**src/rtl/decode_stage_if.sv**
```systemverilog
`default_nettype none
// ============================================================================
// Module      : decode_stage_if
// Description : Fetch-side inputs and decoded control outputs of decode_stage.
// Revision    : 1.0 - initial release
// ============================================================================
interface decode_stage_if #(
    parameter int INSTR_W = 9,
    parameter int OPC_W   = 5,
    parameter int REG_W   = 4,
    parameter int CNT_W   = 32
);
    logic                     instr_valid;
    logic [INSTR_W-1:0]       instr_in;
    logic                     stall;
    logic                     flush;

    logic                     out_valid;
    logic [REG_W-1:0]         read_reg0;
    logic [REG_W-1:0]         read_reg1;
    logic [REG_W-1:0]         write_reg;
    logic                     write_en;
    logic                     move;
    logic                     immediate;
    logic                     branch;
    logic                     mem_read;
    logic                     mem_write;
    logic                     jump_sign;
    logic [3:0]               alu_op;
    logic [1:0]               reg_to_mem;
    logic [1:0]               quarter;
    logic [INSTR_W-OPC_W-1:0] imm_val;
    logic                     halt_signal;
    logic                     halted;
    logic [CNT_W-1:0]         dyn_count;

    modport slave (
        input  instr_valid, instr_in, stall, flush,
        output out_valid, read_reg0, read_reg1, write_reg, write_en, move,
               immediate, branch, mem_read, mem_write, jump_sign, alu_op,
               reg_to_mem, quarter, imm_val, halt_signal, halted, dyn_count
    );

    modport master (
        output instr_valid, instr_in, stall, flush,
        input  out_valid, read_reg0, read_reg1, write_reg, write_en, move,
               immediate, branch, mem_read, mem_write, jump_sign, alu_op,
               reg_to_mem, quarter, imm_val, halt_signal, halted, dyn_count
    );
endinterface
`default_nettype wire

```
**src/rtl/decode_stage.sv**
```systemverilog
`default_nettype none
// ============================================================================
// Module      : decode_stage
// Description : Registered instruction decode with stall/flush, RUN/HALTED FSM
//               and a saturating accepted-instruction counter.
// Revision    : 1.0 - initial release
// ============================================================================
module decode_stage #(
    parameter int INSTR_W = 9,
    parameter int OPC_W   = 5,
    parameter int REG_W   = 4,
    parameter int CNT_W   = 32
) (
    input  wire logic     clk,
    input  wire logic     rst,
    decode_stage_if.slave bus
);
    localparam int c_IMM_W = INSTR_W - OPC_W;

    localparam logic [1:0] c_ST_RUN       = 2'd0;
    localparam logic [1:0] c_ST_HALT_PEND = 2'd1;
    localparam logic [1:0] c_ST_HALTED    = 2'd2;

    localparam logic [REG_W-1:0] c_REG_ZERO = '0;
    localparam logic [REG_W-1:0] c_REG_ADR  = REG_W'(4);
    localparam logic [REG_W-1:0] c_REG_MATH = REG_W'(5);
    localparam logic [REG_W-1:0] c_REG_CNT  = REG_W'(7);

    typedef struct packed {
        logic [REG_W-1:0]   rr0;
        logic [REG_W-1:0]   rr1;
        logic [REG_W-1:0]   wr;
        logic               we;
        logic               mv;
        logic               imm;
        logic               br;
        logic               mr;
        logic               mw;
        logic               js;
        logic               hs;
        logic [3:0]         alu;
        logic [1:0]         rtm;
        logic [1:0]         q;
        logic [c_IMM_W-1:0] iv;
    } dec_t;

    logic [1:0]       r_state;
    logic [1:0]       w_next_state;
    logic             w_run;
    logic             w_halted;
    logic             w_accept;
    logic [OPC_W-1:0] w_opc;
    logic [REG_W-1:0] w_r32;
    logic [REG_W-1:0] w_r10;
    dec_t             w_dec;
    dec_t             r_dec;
    logic             r_valid;
    logic [CNT_W-1:0] r_cnt;

    assign w_opc    = bus.instr_in[INSTR_W-1 -: OPC_W];
    assign w_r32    = {{(REG_W-2){1'b0}}, bus.instr_in[3:2]};
    assign w_r10    = {{(REG_W-2){1'b0}}, bus.instr_in[1:0]};
    assign w_accept = w_run & bus.instr_valid & ~bus.stall & ~bus.flush;

    // Opcode decode; every undefined opcode decodes exactly like halt.
    always_comb begin
        w_dec    = '0;
        w_dec.iv = bus.instr_in[c_IMM_W-1:0];
        case (w_opc)
            OPC_W'('h00): begin w_dec.rr0 = w_r32; w_dec.rr1 = c_REG_MATH; w_dec.wr = w_r10; w_dec.we = 1'b1; end
            OPC_W'('h01): begin w_dec.rr0 = w_r32; w_dec.rr1 = c_REG_MATH; w_dec.wr = w_r10; w_dec.we = 1'b1; w_dec.alu = 4'b0001; end
            OPC_W'('h02): begin w_dec.rr0 = w_r32; w_dec.wr = w_r10; w_dec.we = 1'b1; w_dec.mv = 1'b1; end
            OPC_W'('h03): begin w_dec.rr0 = w_r32; w_dec.wr = c_REG_ADR; w_dec.we = 1'b1; w_dec.mv = 1'b1; end
            OPC_W'('h04): begin w_dec.rr0 = c_REG_ADR; w_dec.wr = w_r10; w_dec.we = 1'b1; w_dec.mv = 1'b1; end
            OPC_W'('h05): begin w_dec.rr0 = c_REG_ZERO; w_dec.wr = c_REG_ADR; w_dec.we = 1'b1; w_dec.imm = 1'b1; w_dec.js = bus.instr_in[0]; end
            OPC_W'('h06): begin w_dec.wr = c_REG_MATH; w_dec.we = 1'b1; w_dec.imm = 1'b1; end
            OPC_W'('h07): begin w_dec.rr0 = c_REG_MATH; w_dec.wr = w_r10; w_dec.we = 1'b1; w_dec.mv = 1'b1; end
            OPC_W'('h08): begin w_dec.rr0 = w_r32; w_dec.wr = c_REG_MATH; w_dec.we = 1'b1; w_dec.mv = 1'b1; end
            OPC_W'('h09): begin w_dec.rr0 = c_REG_MATH; w_dec.q = bus.instr_in[3:2]; w_dec.wr = c_REG_ADR; w_dec.we = 1'b1; w_dec.mv = 1'b1; end
            OPC_W'('h0A): begin w_dec.rr0 = c_REG_MATH; w_dec.q = bus.instr_in[3:2]; w_dec.wr = w_r10; w_dec.we = 1'b1; w_dec.mv = 1'b1; end
            OPC_W'('h0B): begin w_dec.rr0 = w_r10; w_dec.q = bus.instr_in[3:2]; w_dec.wr = c_REG_CNT; w_dec.we = 1'b1; w_dec.mv = 1'b1; end
            OPC_W'('h0C): begin w_dec.rr0 = c_REG_CNT; w_dec.wr = w_r10; w_dec.we = 1'b1; w_dec.mv = 1'b1; end
            OPC_W'('h0D): begin w_dec.rr0 = w_r32; w_dec.wr = c_REG_CNT; w_dec.we = 1'b1; w_dec.mv = 1'b1; end
            OPC_W'('h0E): begin w_dec.rr0 = c_REG_ZERO; w_dec.wr = c_REG_CNT; w_dec.we = 1'b1; w_dec.imm = 1'b1; end
            OPC_W'('h0F): begin w_dec.br = 1'b1; w_dec.rr0 = w_r32; w_dec.rr1 = w_r10; w_dec.alu = 4'b0111; end
            OPC_W'('h10): begin w_dec.br = 1'b1; w_dec.rr0 = w_r32; w_dec.rr1 = w_r10; w_dec.alu = 4'b1000; end
            OPC_W'('h11): begin w_dec.br = 1'b1; w_dec.rr0 = w_r32; w_dec.rr1 = w_r10; w_dec.alu = 4'b0110; end
            OPC_W'('h12): begin w_dec.br = 1'b1; w_dec.rr0 = w_r32; w_dec.rr1 = w_r10; w_dec.alu = 4'b0101; end
            OPC_W'('h13): begin w_dec.br = 1'b1; w_dec.rr0 = w_r32; w_dec.rr1 = w_r10; w_dec.alu = 4'b0100; end
            OPC_W'('h14): begin w_dec.rr0 = w_r32; w_dec.wr = w_r10; w_dec.we = 1'b1; w_dec.alu = 4'b0010; end
            OPC_W'('h15): begin w_dec.rr0 = w_r32; w_dec.wr = w_r10; w_dec.we = 1'b1; w_dec.alu = 4'b0011; end
            OPC_W'('h16): begin w_dec.rr0 = w_r32; w_dec.rr1 = c_REG_ADR; w_dec.wr = w_r10; w_dec.we = 1'b1; w_dec.mr = 1'b1; end
            OPC_W'('h17): begin w_dec.rr0 = w_r32; w_dec.rr1 = c_REG_ADR; w_dec.mw = 1'b1; w_dec.rtm = bus.instr_in[1:0]; end
            OPC_W'('h18): begin w_dec.br = 1'b1; w_dec.alu = 4'b0111; end
            OPC_W'('h19): begin w_dec.rr0 = c_REG_ZERO; w_dec.wr = w_r10; w_dec.we = 1'b1; w_dec.imm = 1'b1; end
            default:      w_dec.hs = 1'b1;
        endcase
    end

    always_ff @(posedge clk or posedge rst) begin
        if (rst) begin
            r_state <= c_ST_RUN;
        end else begin
            r_state <= w_next_state;
        end
    end

    // HALT_PEND is the one cycle in which the halting instruction is on the outputs.
    always_comb begin
        w_next_state = r_state;
        case (r_state)
            c_ST_RUN:       if (w_accept && w_dec.hs) w_next_state = c_ST_HALT_PEND;
            c_ST_HALT_PEND: w_next_state = c_ST_HALTED;
            c_ST_HALTED:    w_next_state = c_ST_HALTED;
            default:        w_next_state = c_ST_RUN;
        endcase
    end

    always_comb begin
        w_run    = (r_state == c_ST_RUN);
        w_halted = (r_state == c_ST_HALTED);
    end

    // Leaving RUN or a flush clears the slot even under stall, so no strobe can linger.
    always_ff @(posedge clk or posedge rst) begin
        if (rst) begin
            r_dec   <= '0;
            r_valid <= 1'b0;
        end else if (!w_run || bus.flush) begin
            r_dec   <= '0;
            r_valid <= 1'b0;
        end else if (!bus.stall) begin
            if (bus.instr_valid) begin
                r_dec   <= w_dec;
                r_valid <= 1'b1;
            end else begin
                r_dec   <= '0;
                r_valid <= 1'b0;
            end
        end
    end

    always_ff @(posedge clk or posedge rst) begin
        if (rst) begin
            r_cnt <= '0;
        end else if (w_accept && (r_cnt != {CNT_W{1'b1}})) begin
            r_cnt <= r_cnt + CNT_W'(1);
        end
    end

    assign bus.out_valid   = r_valid;
    assign bus.read_reg0   = r_dec.rr0;
    assign bus.read_reg1   = r_dec.rr1;
    assign bus.write_reg   = r_dec.wr;
    assign bus.write_en    = r_dec.we;
    assign bus.move        = r_dec.mv;
    assign bus.immediate   = r_dec.imm;
    assign bus.branch      = r_dec.br;
    assign bus.mem_read    = r_dec.mr;
    assign bus.mem_write   = r_dec.mw;
    assign bus.jump_sign   = r_dec.js;
    assign bus.alu_op      = r_dec.alu;
    assign bus.reg_to_mem  = r_dec.rtm;
    assign bus.quarter     = r_dec.q;
    assign bus.imm_val     = r_dec.iv;
    assign bus.halt_signal = r_dec.hs;
    assign bus.halted      = w_halted;
    assign bus.dyn_count   = r_cnt;
endmodule
`default_nettype wire

```
**src/flat_wrapper.sv**
```systemverilog
// flat-port wrapper written by rule: the top's interface ports become plain ports
module decode_stage_flat 
#(
    parameter int INSTR_W = 9,
    parameter int OPC_W   = 5,
    parameter int REG_W   = 4,
    parameter int CNT_W   = 32
)
  (clk, rst, bus_instr_valid, bus_instr_in, bus_stall, bus_flush, bus_out_valid, bus_read_reg0, bus_read_reg1, bus_write_reg, bus_write_en, bus_move, bus_immediate, bus_branch, bus_mem_read, bus_mem_write, bus_jump_sign, bus_alu_op, bus_reg_to_mem, bus_quarter, bus_imm_val, bus_halt_signal, bus_halted, bus_dyn_count);
  decode_stage_if #(.INSTR_W(INSTR_W), .OPC_W(OPC_W), .REG_W(REG_W), .CNT_W(CNT_W)) bus_i ();
  input  wire logic clk;
  input  wire logic rst;
  input wire logic [$bits(bus_i.instr_valid)-1:0] bus_instr_valid;
  input wire logic [$bits(bus_i.instr_in)-1:0] bus_instr_in;
  input wire logic [$bits(bus_i.stall)-1:0] bus_stall;
  input wire logic [$bits(bus_i.flush)-1:0] bus_flush;
  output wire logic [$bits(bus_i.out_valid)-1:0] bus_out_valid;
  output wire logic [$bits(bus_i.read_reg0)-1:0] bus_read_reg0;
  output wire logic [$bits(bus_i.read_reg1)-1:0] bus_read_reg1;
  output wire logic [$bits(bus_i.write_reg)-1:0] bus_write_reg;
  output wire logic [$bits(bus_i.write_en)-1:0] bus_write_en;
  output wire logic [$bits(bus_i.move)-1:0] bus_move;
  output wire logic [$bits(bus_i.immediate)-1:0] bus_immediate;
  output wire logic [$bits(bus_i.branch)-1:0] bus_branch;
  output wire logic [$bits(bus_i.mem_read)-1:0] bus_mem_read;
  output wire logic [$bits(bus_i.mem_write)-1:0] bus_mem_write;
  output wire logic [$bits(bus_i.jump_sign)-1:0] bus_jump_sign;
  output wire logic [$bits(bus_i.alu_op)-1:0] bus_alu_op;
  output wire logic [$bits(bus_i.reg_to_mem)-1:0] bus_reg_to_mem;
  output wire logic [$bits(bus_i.quarter)-1:0] bus_quarter;
  output wire logic [$bits(bus_i.imm_val)-1:0] bus_imm_val;
  output wire logic [$bits(bus_i.halt_signal)-1:0] bus_halt_signal;
  output wire logic [$bits(bus_i.halted)-1:0] bus_halted;
  output wire logic [$bits(bus_i.dyn_count)-1:0] bus_dyn_count;
  assign bus_i.instr_valid = bus_instr_valid;
  assign bus_i.instr_in = bus_instr_in;
  assign bus_i.stall = bus_stall;
  assign bus_i.flush = bus_flush;
  assign bus_out_valid = bus_i.out_valid;
  assign bus_read_reg0 = bus_i.read_reg0;
  assign bus_read_reg1 = bus_i.read_reg1;
  assign bus_write_reg = bus_i.write_reg;
  assign bus_write_en = bus_i.write_en;
  assign bus_move = bus_i.move;
  assign bus_immediate = bus_i.immediate;
  assign bus_branch = bus_i.branch;
  assign bus_mem_read = bus_i.mem_read;
  assign bus_mem_write = bus_i.mem_write;
  assign bus_jump_sign = bus_i.jump_sign;
  assign bus_alu_op = bus_i.alu_op;
  assign bus_reg_to_mem = bus_i.reg_to_mem;
  assign bus_quarter = bus_i.quarter;
  assign bus_imm_val = bus_i.imm_val;
  assign bus_halt_signal = bus_i.halt_signal;
  assign bus_halted = bus_i.halted;
  assign bus_dyn_count = bus_i.dyn_count;
  decode_stage #(.INSTR_W(INSTR_W), .OPC_W(OPC_W), .REG_W(REG_W), .CNT_W(CNT_W)) u_core (.clk(clk), .rst(rst), .bus(bus_i));
endmodule
```
**config.mk**
```make
export PLATFORM = asap7
export DESIGN_NAME = decode_stage_flat
export DESIGN_NICKNAME = d
export VERILOG_FILES = /design/src/rtl/decode_stage_if.sv /design/src/rtl/decode_stage.sv /design/src/flat_wrapper.sv
export SDC_FILE = /design/constraint.sdc
export NUM_CORES = 1
export LEC_CHECK = 0
export ABC_AREA = 1
export BUFFER_PORTS_ARGS = -buffer_cell BUFx2_ASAP7_75t_R
export CORE_MARGIN = 2
export CORE_UTILIZATION = 62
export CORNER = TC
export DETAILED_ROUTE_END_ITERATION = 10
export PLACE_DENSITY = 0.88
export SYNTH_ARGS = -nofsm -noshare
export SYNTH_HDL_FRONTEND = slang
export SYNTH_SLANG_ARGS = --single-unit
```
**constraint.sdc**
```tcl
# times in ps, capacitances in fF
create_clock -name clk -period 508 [get_ports clk]
set_clock_uncertainty 15 [all_clocks]
set_input_delay 50.8 -clock clk [delete_from_list [all_inputs] [get_ports clk]]
set_output_delay 50.8 -clock clk [all_outputs]
set_load 0.5 [all_outputs]
```
==> load_flow_metrics.sql, run 1 <==
INSERT INTO impl_metrics (metric_group, metric, value, unit) VALUES
('run_status', 'run_status', 'completed', ''),
('logic_synthesis', 'post_synthesis_instance_total', '462', ''),
('logic_synthesis', 'yosys_most_used_dff', 'DFFASRHQNx1', ''),
('timing', 'min_period_over_period', '0.7687', ''),
('pwr', 'net-switching-power', '114.3', 'uW'),
('placement', 'detailed_place.area', '70.51', 'sq um'),
('floorplan', 'starting_utilization_of_the_core_area', '0.6358', ''),
('layout', 'layout-drive-gt1-share', '0.2325', ''),
('placement', 'place.gp.congestion', '0.5674', ''),
('floorplan', 'placeableCoreArea', '95.53', 'sq um'),
('logic_synthesis', 'yosysTopAreaCell', 'DFFASRHQNx1', ''),
('clock_tree', 'clock_transition_at_the_registers_of_the_reported_paths', '35', 'ps'),
('timing', 'worst-slew-pin-transition', '184.9', 'ps'),
('timing', 'timing_max_transition_violations_final', '0', ''),
('logic_synthesis', 'ranking_of_synthesized_cells_by_area', 'DFFASRHQNx1, NAND2x1, OAI21x1', ''),
('global_route', 'via_count_of_the_first_global_routing_pass', '4297', ''),
('placement', 'half_perimeter_wire_length_after_placement', '1008', 'um'),
('logic_synthesis', 'post-synth-top-count-cell', 'INVx1', ''),
('worst_setup_path', 'crit_path_max_fanout', '24', ''),
('layout', 'final_core_utilization', '0.7592', ''),
('route', 'drt_first_iter_violations', '107', ''),
('global_route', 'congestion_overflow_gr', '0', ''),
('logic_synthesis', 'netlist_top_cells_count', 'INVx1, NAND2x1, DFFASRHQNx1', ''),
('logic_synthesis', 'async_s_r_ff_share_synth', '1.000', ''),
('logic_synthesis', 'yosys.cell_types.count', '31', ''),
('route', 'drt_wl_total', '1270', 'um'),
('pwr', 'sequentialPowerShare', '0.382', ''),
('layout', 'multi_input_area', '31.36', 'sq um'),
('timing', 'hold_viol', '0', ''),
('layout', 'num-nets-final', '624', ''),
('route', 'count_of_nets_left_with_antenna_violations_after_detail_routing', '0', ''),
('clock_tree', 'number_of_buffers_inserted_during_clock_tree_synthesis', '9', ''),
('timing', 'final_setup_tns', '0', 'ps'),
('floorplan', 'ios', '80', ''),
('global_route', 'pin_count_of_the_biggest_net_entering_global_routing', '43', ''),
('placement', 'buffer_ports.inserted', '76', ''),
('pwr', 'peakVddDrop', '2.242', 'mV'),
('layout', 'regArea', '24.26', 'sq um'),
('pwr', 'part_of_the_power_in_combinational_logic', '0.270', ''),
('pwr', 'p_int', '178.2', 'uW'),
('timing', 'final.min_clock_period', '390.5', 'ps'),
('floorplan', 'die_height', '13.90', 'um'),
('worst_setup_path', 'worstSetupPathType', 'reg2reg', ''),
('layout', 'syn_to_final_growth', '19.40', '%'),
('layout', 'fillerInstances', '504', ''),
('layout', 'final_standard_cell_area_without_fillers', '72.52', 'sq um'),
('logic_synthesis', 'postSynthRegisterBits', '64', ''),
('worst_setup_path', 'worst_r2r_startpoint', 'u_core.r_state[1]', ''),
('layout', 'number_of_flip_flops_under_the_largest_register_name', '32', ''),
('timing', 'setup_slack', '117.5', 'ps'),
('timing', 'timing.slew.headroom', '0.4221', ''),
('clock_tree', 'tritoncts', 'built', ''),
('clock_tree', 'cts_root_buf', 'BUFx2', ''),
('route', 'wl_per_cell', '1.849', 'um'),
('worst_setup_path', 'rr_endpoint', 'u_core.bus.dyn_count[27]', ''),
('timing', 'timing.final.setup_violations', '0', ''),
('logic_synthesis', 'synth_sequential_area_ratio', '0.3994', ''),
('placement', 'post-place-ws', '119.7', 'ps'),
('timing', 'setup_repair_after_global_routing_missed_its_margin', 'false', ''),
('pwr', 'power.switching_fraction', '0.3908', ''),
('route', 'route.detailed.drc', '0', ''),
('timing', 'worst_hold_slack', '9.201', 'ps'),
('route', 'post_drt_via_cell_ratio', '6.524', ''),
('worst_setup_path', 'worst-endpoint-arrival', '421', 'ps'),
('floorplan', 'num_rows', '36', ''),
('logic_synthesis', 'yosys_warnings', '1', ''),
('clock_tree', 'worst_skew_pair.late_latency', '64', 'ps'),
('global_route', 'grt_pass1_wl', '2105', 'um'),
('pwr', 'static_leakage', '54.82', 'nW'),
('route', 'firstDrtPassIters', '4', ''),
('worst_setup_path', 'critical_path.endpoint_type', 'flop', '');
==> critical path, cell delays in order (launching register included) <==
cell and delay, ps:
DFFASRHQNx1 73, AND3x1 50, AND2x2 67, INVx1 70
NOR2x1 28, NAND3x1 18, INVx1 17, AOI21x1 14
NOR2x1 13
==> layer usage <==
metal | wire, um | share of wire | up-vias | global-route usage
M7 | 0 | 0 | - | 0.0005915
M6 | 0 | 0 | 2 | 0.0006262
M5 | 41 | 0.032 | 2 | 0.02058
M4 | 131 | 0.10 | 56 | 0.03128
M3 | 687 | 0.54 | 294 | 0.1833
M2 | 407 | 0.32 | 2442 | 0.1592
M1 | - | - | 1686 | -
==> through the flow <==
step	instances	total power, mW
2_1_floorplan	527	0.1762
3_5_place_dp	665	0.1936
5_1_grt	687	0.3046
3_3_place_gp	665	0.1923
6_report	687	0.2926
4_1_cts	687	0.2941
==> final cells by class <==
cell class              count  area share
multi-input cells         291      0.4324
flip-flops and latches     64      0.3345
repair buffers             85     0.08605
inverters                  92     0.05589
tie cells                  67     0.04041
well taps                  72     0.02895
clock buffers              13     0.01809
clock inverters             3    0.003619
==> layout by cell type, fill, tap and decap left out, types with 4 or more instances in the layout <==
| cell type | instances |
|---|---|
| BUFx2 | 92 |
| INVx1 | 90 |
| NAND2x1 | 76 |
| DFFASRHQNx1 | 64 |
| TIEHIx1 | 64 |
| OAI21x1 | 45 |
| NOR2x1 | 43 |
| XOR2x2 | 21 |
| AND3x1 | 16 |
| AO21x1 | 15 |
| AND2x2 | 10 |
| AO32x1 | 10 |
| NAND3x1 | 9 |
| OR3x1 | 9 |
| AOI21x1 | 7 |
| NOR3x1 | 5 |
| OA21x2 | 4 |
| OAI22x1 | 4 |
==> worst max path at each step <==
stage	start	end	slack, ps	depth (start not counted)
after floorplan	u_core.bus.dyn_count[0]	u_core.bus.dyn_count[10]	170	7
after global placement	bus_flush	u_core.bus.halt_signal	127	9
after detailed placement	bus_flush	u_core.bus.dyn_count[27]	120	10
after CTS	u_core.r_state[1]	u_core.bus.dyn_count[27]	119	8
after global routing	u_core.r_state[1]	u_core.bus.dyn_count[27]	99	8
final	u_core.r_state[1]	u_core.bus.dyn_count[27]	117	8
==> power by group through the flow <==
stage                     registers, mW  logic [mW]  clock network [mW]
after floorplan                   0.115      0.0617                   0
after global placement            0.115      0.0773                   0
after detailed placement          0.115      0.0783                   0
after CTS                         0.112      0.0795               0.103
after global routing              0.113      0.0836               0.108
final                             0.112      0.0790               0.102
==> cell families after synthesis <==
| kind of cell | Yosys count | synth area share |
|---|---|---|
| and+or+nand+nor | 177 | 0.2840 |
| buffers and inverters | 105 | 0.08281 |
| AOI/OAI and AO/OA | 92 | 0.1743 |
| other | 2 | 0.001440 |
| xor gates and xnor gates | 22 | 0.05809 |
| DFF | 64 | 0.3994 |
==> what timing repair did <==
action                    4_1_cts  5_1_grt
hold endpoints to repair       10        0
setup buffers                   0        0
resized for setup               0        0
hold buffers                    6        0
(Power assumes the default switching activity.)
==> run 2, diff against run 1 <==
--- a/config.mk
+++ b/config.mk
@@ -8,10 +8,10 @@
 export ABC_AREA = 1
 export BUFFER_PORTS_ARGS = -buffer_cell BUFx2_ASAP7_75t_R
 export CORE_MARGIN = 2
-export CORE_UTILIZATION = 62
+export CORE_UTILIZATION = 57
 export CORNER = TC
 export DETAILED_ROUTE_END_ITERATION = 10
-export PLACE_DENSITY = 0.88
+export PLACE_DENSITY = 0.82
 export SYNTH_ARGS = -nofsm -noshare
 export SYNTH_HDL_FRONTEND = slang
 export SYNTH_SLANG_ARGS = --single-unit
==> constraint.sdc (replaced) <==
# times in ps, capacitances in fF
create_clock -name clk -period 360 [get_ports clk]
set_clock_uncertainty 15 [all_clocks]
set_input_delay 36 -clock clk [delete_from_list [all_inputs] [get_ports clk]]
set_output_delay 36 -clock clk [all_outputs]
set_load 0.5 [all_outputs]
==> run 2 against run 1 <==
Compared with the run above:
- fmax up 19%
- non-clock buffer count rose by 15
- worst setup slack got worse by 87 ps
- utilization decreased by 3.8 points
- combinational power is 47% higher
- critical path type unchanged
- largest cell class unchanged
==> load_flow_metrics.sql, run 2 (same netlist as run 1, synthesis figures left out) <==
INSERT INTO impl_metrics (metric_group, metric, value, unit) VALUES
('run_status', 'run_status', 'completed', ''),
('worst_setup_path', 'worst_ep_required_time', '401', 'ps'),
('layout', 'final_common_cell', 'BUFx2', ''),
('placement', 'buffer_ports.inserted', '76', ''),
('layout', 'number_of_flip_flops_under_the_largest_register_name', '32', ''),
('min_path', 'worstHoldEndpoint', 'u_core.bus.alu_op[0]', ''),
('worst_setup_path', 'worst-endpoint-arrival', '370', 'ps'),
('global_route', 'congestion_overflow_gr', '0', ''),
('worst_setup_path', 'timing.critical_path.from', 'u_core.bus.dyn_count[0]', ''),
('timing', 'worst_hold_slack', '8.143', 'ps'),
('layout', 'mostFrequentLayoutCells', 'BUFx2, INVx1, NAND2x1, DFFASRHQNx1, TIEHIx1', ''),
('placement', 'place.gp.congestion', '0.5482', ''),
('pwr', 'power_density', '5691', 'mW/mm^2'),
('worst_setup_path', 'rr_endpoint', 'u_core.bus.dyn_count[28]', ''),
('timing', 'worst-slew-pin-transition', '127.3', 'ps'),
('worst_setup_path', 'worstSetupPathType', 'reg2reg', ''),
('min_path', 'timing.hold.worst_path_depth', '4', ''),
('floorplan', 'die_x', '14.32', 'um'),
('min_path', 'hold_class', 'in2reg', ''),
('global_route', 'grt_pass1_wl', '2090', 'um'),
('global_route', 'grtUsagem2', '0.1511', ''),
('route', 'drt_first_iter_violations', '95', ''),
('timing', 'min_period_over_period', '0.9140', ''),
('clock_tree', 'worst_skew_pair.late_latency', '62', 'ps'),
('global_route', 'groute.usage.overall', '0.07633', ''),
('route', 'post_drt_via_cell_ratio', '6.415', ''),
('worst_setup_path', 'critical_path.cell_chain', 'NOR3x2 -> NAND3x2 -> NOR2x2 -> NAND3x2 -> OAI21x1 -> BUFx3 -> NAND2x1 -> OAI21x1', ''),
('global_route', 'grtUsagem3', '0.1719', ''),
('layout', 'syn_to_final_growth', '21.65', '%'),
('route', 'detailroute.via_count', '4516', ''),
('layout', 'layout-drive-gt1-share', '0.2508', ''),
('worst_setup_path', 'crit_path_max_fanout', '12', ''),
('clock_tree', 'tritoncts', 'built', ''),
('timing', 'maxClockFrequency', '3039', 'MHz'),
('route', 'count_of_nets_left_with_antenna_violations_after_detail_routing', '0', ''),
('pwr', 'peakVddDrop', '4.546', 'mV'),
('timing', 'timing.final.setup_violations', '0', ''),
('clock_tree', 'number_of_buffers_inserted_during_clock_tree_synthesis', '9', ''),
('timing', 'hold_viol', '0', ''),
('route', 'firstDrtPassIters', '2', ''),
('min_path', 'worstHoldStart', 'bus_instr_in[8]', ''),
('clock_tree', 'cts_root_buf', 'BUFx2', ''),
('worst_setup_path', 'critical_path.endpoint_type', 'flop', ''),
('clock_tree', 'cts.sink_count', '64', ''),
('layout', 'antenna_cells_inserted', '0', ''),
('clock_tree', 'h_tree_depth_reported_by_cts', '3', ''),
('worst_setup_path', 'cp_slowest_stage_delay', '86', 'ps'),
('timing', 'final.min_clock_period', '329.1', 'ps'),
('placement', 'half_perimeter_wire_length_after_placement', '1012', 'um'),
('worst_setup_path', 'timing.critical_path.from_type', 'flop', ''),
('global_route', 'grt_util_m4', '0.02575', ''),
('pwr', 'static_leakage', '56.83', 'nW'),
('clock_tree', 'clk_path_buf_depth', '2', ''),
('timing', 'timing_max_transition_violations_final', '0', ''),
('global_route', 'pin_count_of_the_biggest_net_entering_global_routing', '65', ''),
('clock_tree', 'cts_setup_buffers', '0', ''),
('clock_tree', 'cts_repair_resized_insts', '0', ''),
('layout', 'num-nets-final', '639', ''),
('route', 'wl_per_cell', '1.815', 'um'),
('worst_setup_path', 'cp_slowest_cell', 'DFFASRHQNx1', ''),
('worst_setup_path', 'rrSetupSlack', '31', 'ps'),
('floorplan', 'num_rows', '37', ''),
('flow_run', 'maxCapViolations', '0', ''),
('global_route', 'via_count_of_the_first_global_routing_pass', '4239', ''),
('clock_tree', 'clock_transition_at_the_registers_of_the_reported_paths', '33', 'ps'),
('timing', 'timing.slew.headroom', '0.6022', ''),
('floorplan', 'starting_utilization_of_the_core_area', '0.5926', ''),
('route', 'drt_wl_total', '1278', 'um'),
('floorplan', 'die-area', '205.1', 'sq um'),
('floorplan', 'die_height', '14.32', 'um'),
('timing', 'final_setup_tns', '0', 'ps'),
('global_route', 'globalRoute.busiestLayer', 'M3', ''),
('worst_setup_path', 'worst_r2r_startpoint', 'u_core.bus.dyn_count[0]', ''),
('floorplan', 'placeableCoreArea', '102.5', 'sq um'),
('timing', 'setup_repair_after_global_routing_missed_its_margin', 'false', ''),
('route', 'route.detailed.drc', '0', ''),
('floorplan', 'ios', '80', ''),
('worst_setup_path', 'worstRegToRegCells', '8', '');
==> run 2: cell types whose count changed in the layout (fill, tap and decap cells not counted) <==
| cell | previous run | this run |
|---|---|---|
| BUFx3 | 3 | 9 |
| INVx4 | 1 | 0 |
| BUFx2 | 92 | 101 |
| BUFx6f | 0 | 1 |
| BUFx8 | 1 | 2 |
| INVx5 | 1 | 0 |
==> run 2: layer usage <==
metal  part of all wire  wire [um]
M2                 0.34        435
M3                 0.54        689
M4                0.089        114
M5                0.030         38
M6                    0          0
M7                    0          0
==> run 2: how the worst max path moves through the flow <==
stage / slack [ps] / cells past startpoint / to
after floorplan: 22 / 7 / u_core.bus.dyn_count[10]
after global placement: 37 / 8 / u_core.bus.dyn_count[8]
after detailed placement: 31 / 8 / u_core.bus.dyn_count[2]
after CTS: 31 / 8 / u_core.bus.dyn_count[28]
after global routing: 16 / 8 / u_core.bus.dyn_count[22]
final: 31 / 8 / u_core.bus.dyn_count[28]
==> run 2: what timing repair did <==
action | in CTS | in global routing
hold buffers | 13 | 1
endpoints found under the setup margin | 0 | 0
hold endpoints to repair | 79 | 16
==> run 2: worst max-delay path: cells and delay by family, from the launching register on <==
family / cells / cell delay (ps)
AND/OR/NAND/NOR: 5 / 139
flip-flops: 1 / 86
buffers and inverters: 1 / 40
AO/OA/AOI/OAI: 2 / 35
==> run 2: cell type report <==
class / count / area (sq um)
clock buffers: 15 / 1.560
clock inverters: 1 / 0.07290
fillers: 534 / 28.61
inverters: 92 / 4.053
multi-input cells: 291 / 31.36
flip-flops and latches: 64 / 24.26
well taps: 74 / 2.158
tie cells: 67 / 2.931
repair buffers: 100 / 7.494
==> run 2: stage by stage <==
step / std cells / worst slack, ps / total power, mW / area (sq um) / util
after CTS: 703 / 30.65 / 0.4225 / 73.82 / 0.7202
after floorplan: 527 / 22.39 / 0.2487 / 63.58 / -
after detailed placement: 674 / 31.43 / 0.2765 / 71.24 / 0.6950
after global placement: 674 / 36.93 / 0.2746 / 71.24 / 0.6950
final: 704 / 30.95 / 0.4205 / 73.89 / 0.7209
after global routing: 704 / 15.87 / 0.4377 / 73.89 / 0.7209
==> run 2: report_power, final <==
| group | internal (mW) | total, mW | switching [mW] |
|---|---|---|---|
| Sequential | 0.144 | 0.158 | 0.0140 |
| Combinational | 0.0466 | 0.116 | 0.0692 |
| Clock | 0.0730 | 0.147 | 0.0737 |
| Total | 0.264 | 0.420 | 0.157 |
==> run 3, diff against run 2 <==
--- a/config.mk
+++ b/config.mk
@@ -5,10 +5,10 @@
 export SDC_FILE = /design/constraint.sdc
 export NUM_CORES = 1
 export LEC_CHECK = 0
-export ABC_AREA = 1
 export BUFFER_PORTS_ARGS = -buffer_cell BUFx2_ASAP7_75t_R
+export CAP_MARGIN = 10
 export CORE_MARGIN = 2
-export CORE_UTILIZATION = 57
+export CORE_UTILIZATION = 56
 export CORNER = TC
 export DETAILED_ROUTE_END_ITERATION = 10
 export PLACE_DENSITY = 0.82
==> run 3 against run 2 <==
Compared with the run above:
- worst setup slack lost 17 ps
- cell count shrank 14%
- synthesized cell count shrank 20%
- die area shrank 10%
- global-route usage grew 0.19 points
- worst hold slack lost 1.2 ps
- synthesized area shrank 15%
- non-clock buffer count grew 13
- critical path type unchanged
==> load_flow_metrics.sql, run 3 <==
INSERT INTO impl_metrics (metric_group, metric, value, unit) VALUES
('run_status', 'run_status', 'completed', ''),
('timing', 'setup_repair_after_global_routing_missed_its_margin', 'false', ''),
('clock_tree', 'cts_root_buf', 'BUFx2', ''),
('timing', 'worst-slew-pin-transition', '150.7', 'ps'),
('timing', 'hold_viol', '0', ''),
('layout', 'regArea', '24.26', 'sq um'),
('logic_synthesis', 'post_synthesis_instance_total', '368', ''),
('global_route', 'pin_count_of_the_biggest_net_entering_global_routing', '34', ''),
('worst_setup_path', 'rrSetupSlack', '14', 'ps'),
('layout', 'final_common_cell', 'BUFx2', ''),
('route', 'wl_per_cell', '1.939', 'um'),
('logic_synthesis', 'yosys.cell_types.count', '31', ''),
('min_path', 'worstHoldStart', 'bus_instr_in[2]', ''),
('timing', 'timing.slew.headroom', '0.5289', ''),
('logic_synthesis', 'yosysTopAreaCell', 'DFFASRHQNx1', ''),
('layout', 'syn_to_final_growth', '25.70', '%'),
('min_path', 'hold_class', 'in2reg', ''),
('timing', 'worst_hold_slack', '6.909', 'ps'),
('floorplan', 'die-area', '184.4', 'sq um'),
('clock_tree', 'number_of_buffers_inserted_during_clock_tree_synthesis', '9', ''),
('global_route', 'via_count_of_the_first_global_routing_pass', '3905', ''),
('route', 'route.detailed.drc', '0', ''),
('clock_tree', 'cts.sink_count', '64', ''),
('timing', 'final_setup_tns', '0', 'ps'),
('global_route', 'grt_pass1_wl', '1889', 'um'),
('worst_setup_path', 'worst_r2r_startpoint', 'u_core.bus.dyn_count[6]', ''),
('pwr', 'report.power.total', '439.7', 'uW'),
('clock_tree', 'h_tree_depth_reported_by_cts', '3', ''),
('clock_tree', 'worst_skew_pair.late_latency', '65', 'ps'),
('route', 'count_of_nets_left_with_antenna_violations_after_detail_routing', '0', ''),
('timing', 'min_period_over_period', '0.9615', ''),
('worst_setup_path', 'worstSetupPathType', 'reg2reg', ''),
('worst_setup_path', 'timing.critical_path.from_type', 'flop', ''),
('route', 'drt_first_iter_violations', '250', ''),
('worst_setup_path', 'worstRegToRegCells', '6', ''),
('timing', 'maxClockFrequency', '2889', 'MHz'),
('worst_setup_path', 'critical_path.endpoint_type', 'flop', ''),
('timing', 'timing_max_transition_violations_final', '0', ''),
('worst_setup_path', 'endpoint', 'u_core.bus.dyn_count[26]', ''),
('worst_setup_path', 'worst_ep_required_time', '390', 'ps'),
('placement', 'post-place-ws', '18.61', 'ps'),
('clock_tree', 'cts_repair_resized_insts', '0', ''),
('placement', 'buffer_ports.inserted', '76', ''),
('pwr', 'power_density', '6806', 'mW/mm^2'),
('floorplan', 'ios', '80', ''),
('logic_synthesis', 'async_s_r_ff_share_synth', '1.000', ''),
('pwr', 'sequentialPowerShare', '0.392', ''),
('layout', 'layout-drive-gt1-share', '0.3636', ''),
('logic_synthesis', 'synth.avg_cell_area', '0.1397', 'sq um'),
('layout', 'multi_input_area', '22.02', 'sq um'),
('logic_synthesis', 'ranking_of_synthesized_cells_by_area', 'DFFASRHQNx1, AO32x1, INVx1', ''),
('worst_setup_path', 'crit_path_max_fanout', '6', ''),
('logic_synthesis', 'synth_top_area_frac', '0.4721', ''),
('timing', 'timing.final.setup_violations', '0', ''),
('clock_tree', 'tritoncts', 'built', ''),
('pwr', 'part_of_the_power_in_combinational_logic', '0.290', ''),
('flow_run', 'maxCapViolations', '0', ''),
('route', 'firstDrtPassIters', '4', ''),
('layout', 'num-nets-final', '548', ''),
('floorplan', 'placeableCoreArea', '87.25', 'sq um'),
('worst_setup_path', 'rr_endpoint', 'u_core.bus.dyn_count[26]', ''),
('floorplan', 'starting_utilization_of_the_core_area', '0.5891', ''),
('placement', 'half_perimeter_wire_length_after_placement', '876.7', 'um'),
('logic_synthesis', 'netlist_top_cells_count', 'INVx1, DFFASRHQNx1, AO32x1', ''),
('layout', 'fillerInstances', '458', ''),
('global_route', 'congestion_overflow_gr', '0', ''),
('pwr', 'p_int', '278.7', 'uW'),
('layout', 'antenna_cells_inserted', '0', ''),
('timing', 'final.min_clock_period', '346.1', 'ps'),
('floorplan', 'die_x', '13.58', 'um'),
('logic_synthesis', 'post-synth-top-count-cell', 'INVx1', ''),
('pwr', 'net-switching-power', '160.9', 'uW'),
('clock_tree', 'clock_transition_at_the_registers_of_the_reported_paths', '36', 'ps'),
('route', 'post_drt_via_cell_ratio', '6.728', ''),
('logic_synthesis', 'synth_sequential_area_ratio', '0.4721', ''),
('timing', 'setup_slack', '13.86', 'ps'),
('worst_setup_path', 'worst-endpoint-arrival', '376', 'ps'),
('floorplan', 'num_rows', '34', ''),
('clock_tree', 'clk_path_buf_depth', '2', ''),
('global_route', 'groute.usage.overall', '0.07818', ''),
('logic_synthesis', 'yosys_warnings', '1', ''),
('logic_synthesis', 'postSynthRegisterBits', '64', ''),
('worst_setup_path', 'timing.critical_path.from', 'u_core.bus.dyn_count[6]', ''),
('pwr', 'power.clock.fraction', '0.317', ''),
('layout', 'number_of_flip_flops_under_the_largest_register_name', '32', ''),
('logic_synthesis', 'post_synth_instance_area', '51.40', 'sq um'),
('route', 'drt_wl_total', '1177', 'um'),
('route', 'detailroute.via_count', '4084', ''),
('clock_tree', 'post_cts_hold_buffer_count', '14', ''),
('pwr', 'power.switching_fraction', '0.3660', ''),
('pwr', 'peakVddDrop', '2.660', 'mV'),
('pwr', 'static_leakage', '47.52', 'nW'),
('logic_synthesis', 'yosys_most_used_dff', 'DFFASRHQNx1', ''),
('clock_tree', 'cts_setup_buffers', '0', ''),
('placement', 'place.gp.congestion', '0.5721', ''),
('layout', 'mostFrequentLayoutCells', 'BUFx2, INVx1, DFFASRHQNx1, TIEHIx1, AO32x1', ''),
('floorplan', 'die_height', '13.58', 'um');
## run 3: critical path, stage by stage (launching register included)
cell and delay, ps:
DFFASRHQNx1 72, OR4x1 51, OR4x1 50, OR4x1 56
OR3x1 42, OR2x2 28, XNOR2x1 12
## run 3: worst min path at each step
stage / endpoint / slack (ps) / depth (start not counted)
final: u_core.bus.quarter[0] / 7 / 4
after global routing: u_core.bus.imm_val[3] / 2 / 4
after CTS: u_core.bus.reg_to_mem[0] / 1 / 3
after detailed placement: u_core.bus.write_en / 42 / 1
after global placement: u_core.bus.write_reg[0] / 42 / 1
after floorplan: u_core.bus.quarter[0] / 28 / 1
## run 3: metal layers
metal | share of wire | wire length, um | track usage
M7 | 0 | 0 | 0.001263
M5 | 0.042 | 50 | 0.02693
M4 | 0.12 | 137 | 0.03217
M2 | 0.31 | 366 | 0.1473
M3 | 0.53 | 623 | 0.1721
M6 | 0 | 0 | 0
## run 3: layout make-up
class                   count  share of cell area
clock buffers              11             0.01647
clock inverters             5            0.006996
inverters                  75             0.05100
multi-input cells         204              0.3408
flip-flops and latches     64              0.3755
well taps                  68             0.03069
tie cells                  67             0.04536
repair buffers            113              0.1332
## run 3: power by group through the flow
stage	registers, mW	clock network [mW]	logic, mW
after floorplan	0.181	0	0.0823
after global placement	0.177	0	0.123
after detailed placement	0.178	0	0.124
after CTS	0.173	0.140	0.128
after global routing	0.174	0.147	0.135
final	0.173	0.140	0.128
## run 3: kinds of logic (layout without fill, tap and decap cells)
family,count (synthesis),count (layout),share of synthesized area
flip-flops,64,64,0.4721
AND/OR/NAND/NOR,97,97,0.1742
XOR/XNOR,25,25,0.07858
AO/OA/AOI/OAI,82,82,0.1756
buffers and inverters,98,204,0.09787
other,2,67,0.001702
## run 3: stage by stage
| stage | std cells | utilization | cell area [sq um] |
|---|---|---|---|
| finish | 607 | 0.7405 | 64.60 |
| global route | 607 | 0.7405 | 64.60 |
| CTS | 605 | 0.7388 | 64.46 |
| detailed placement | 575 | 0.7097 | 61.92 |
| global placement | 575 | 0.7097 | 61.92 |
| floorplan | 433 | - | 54.24 |
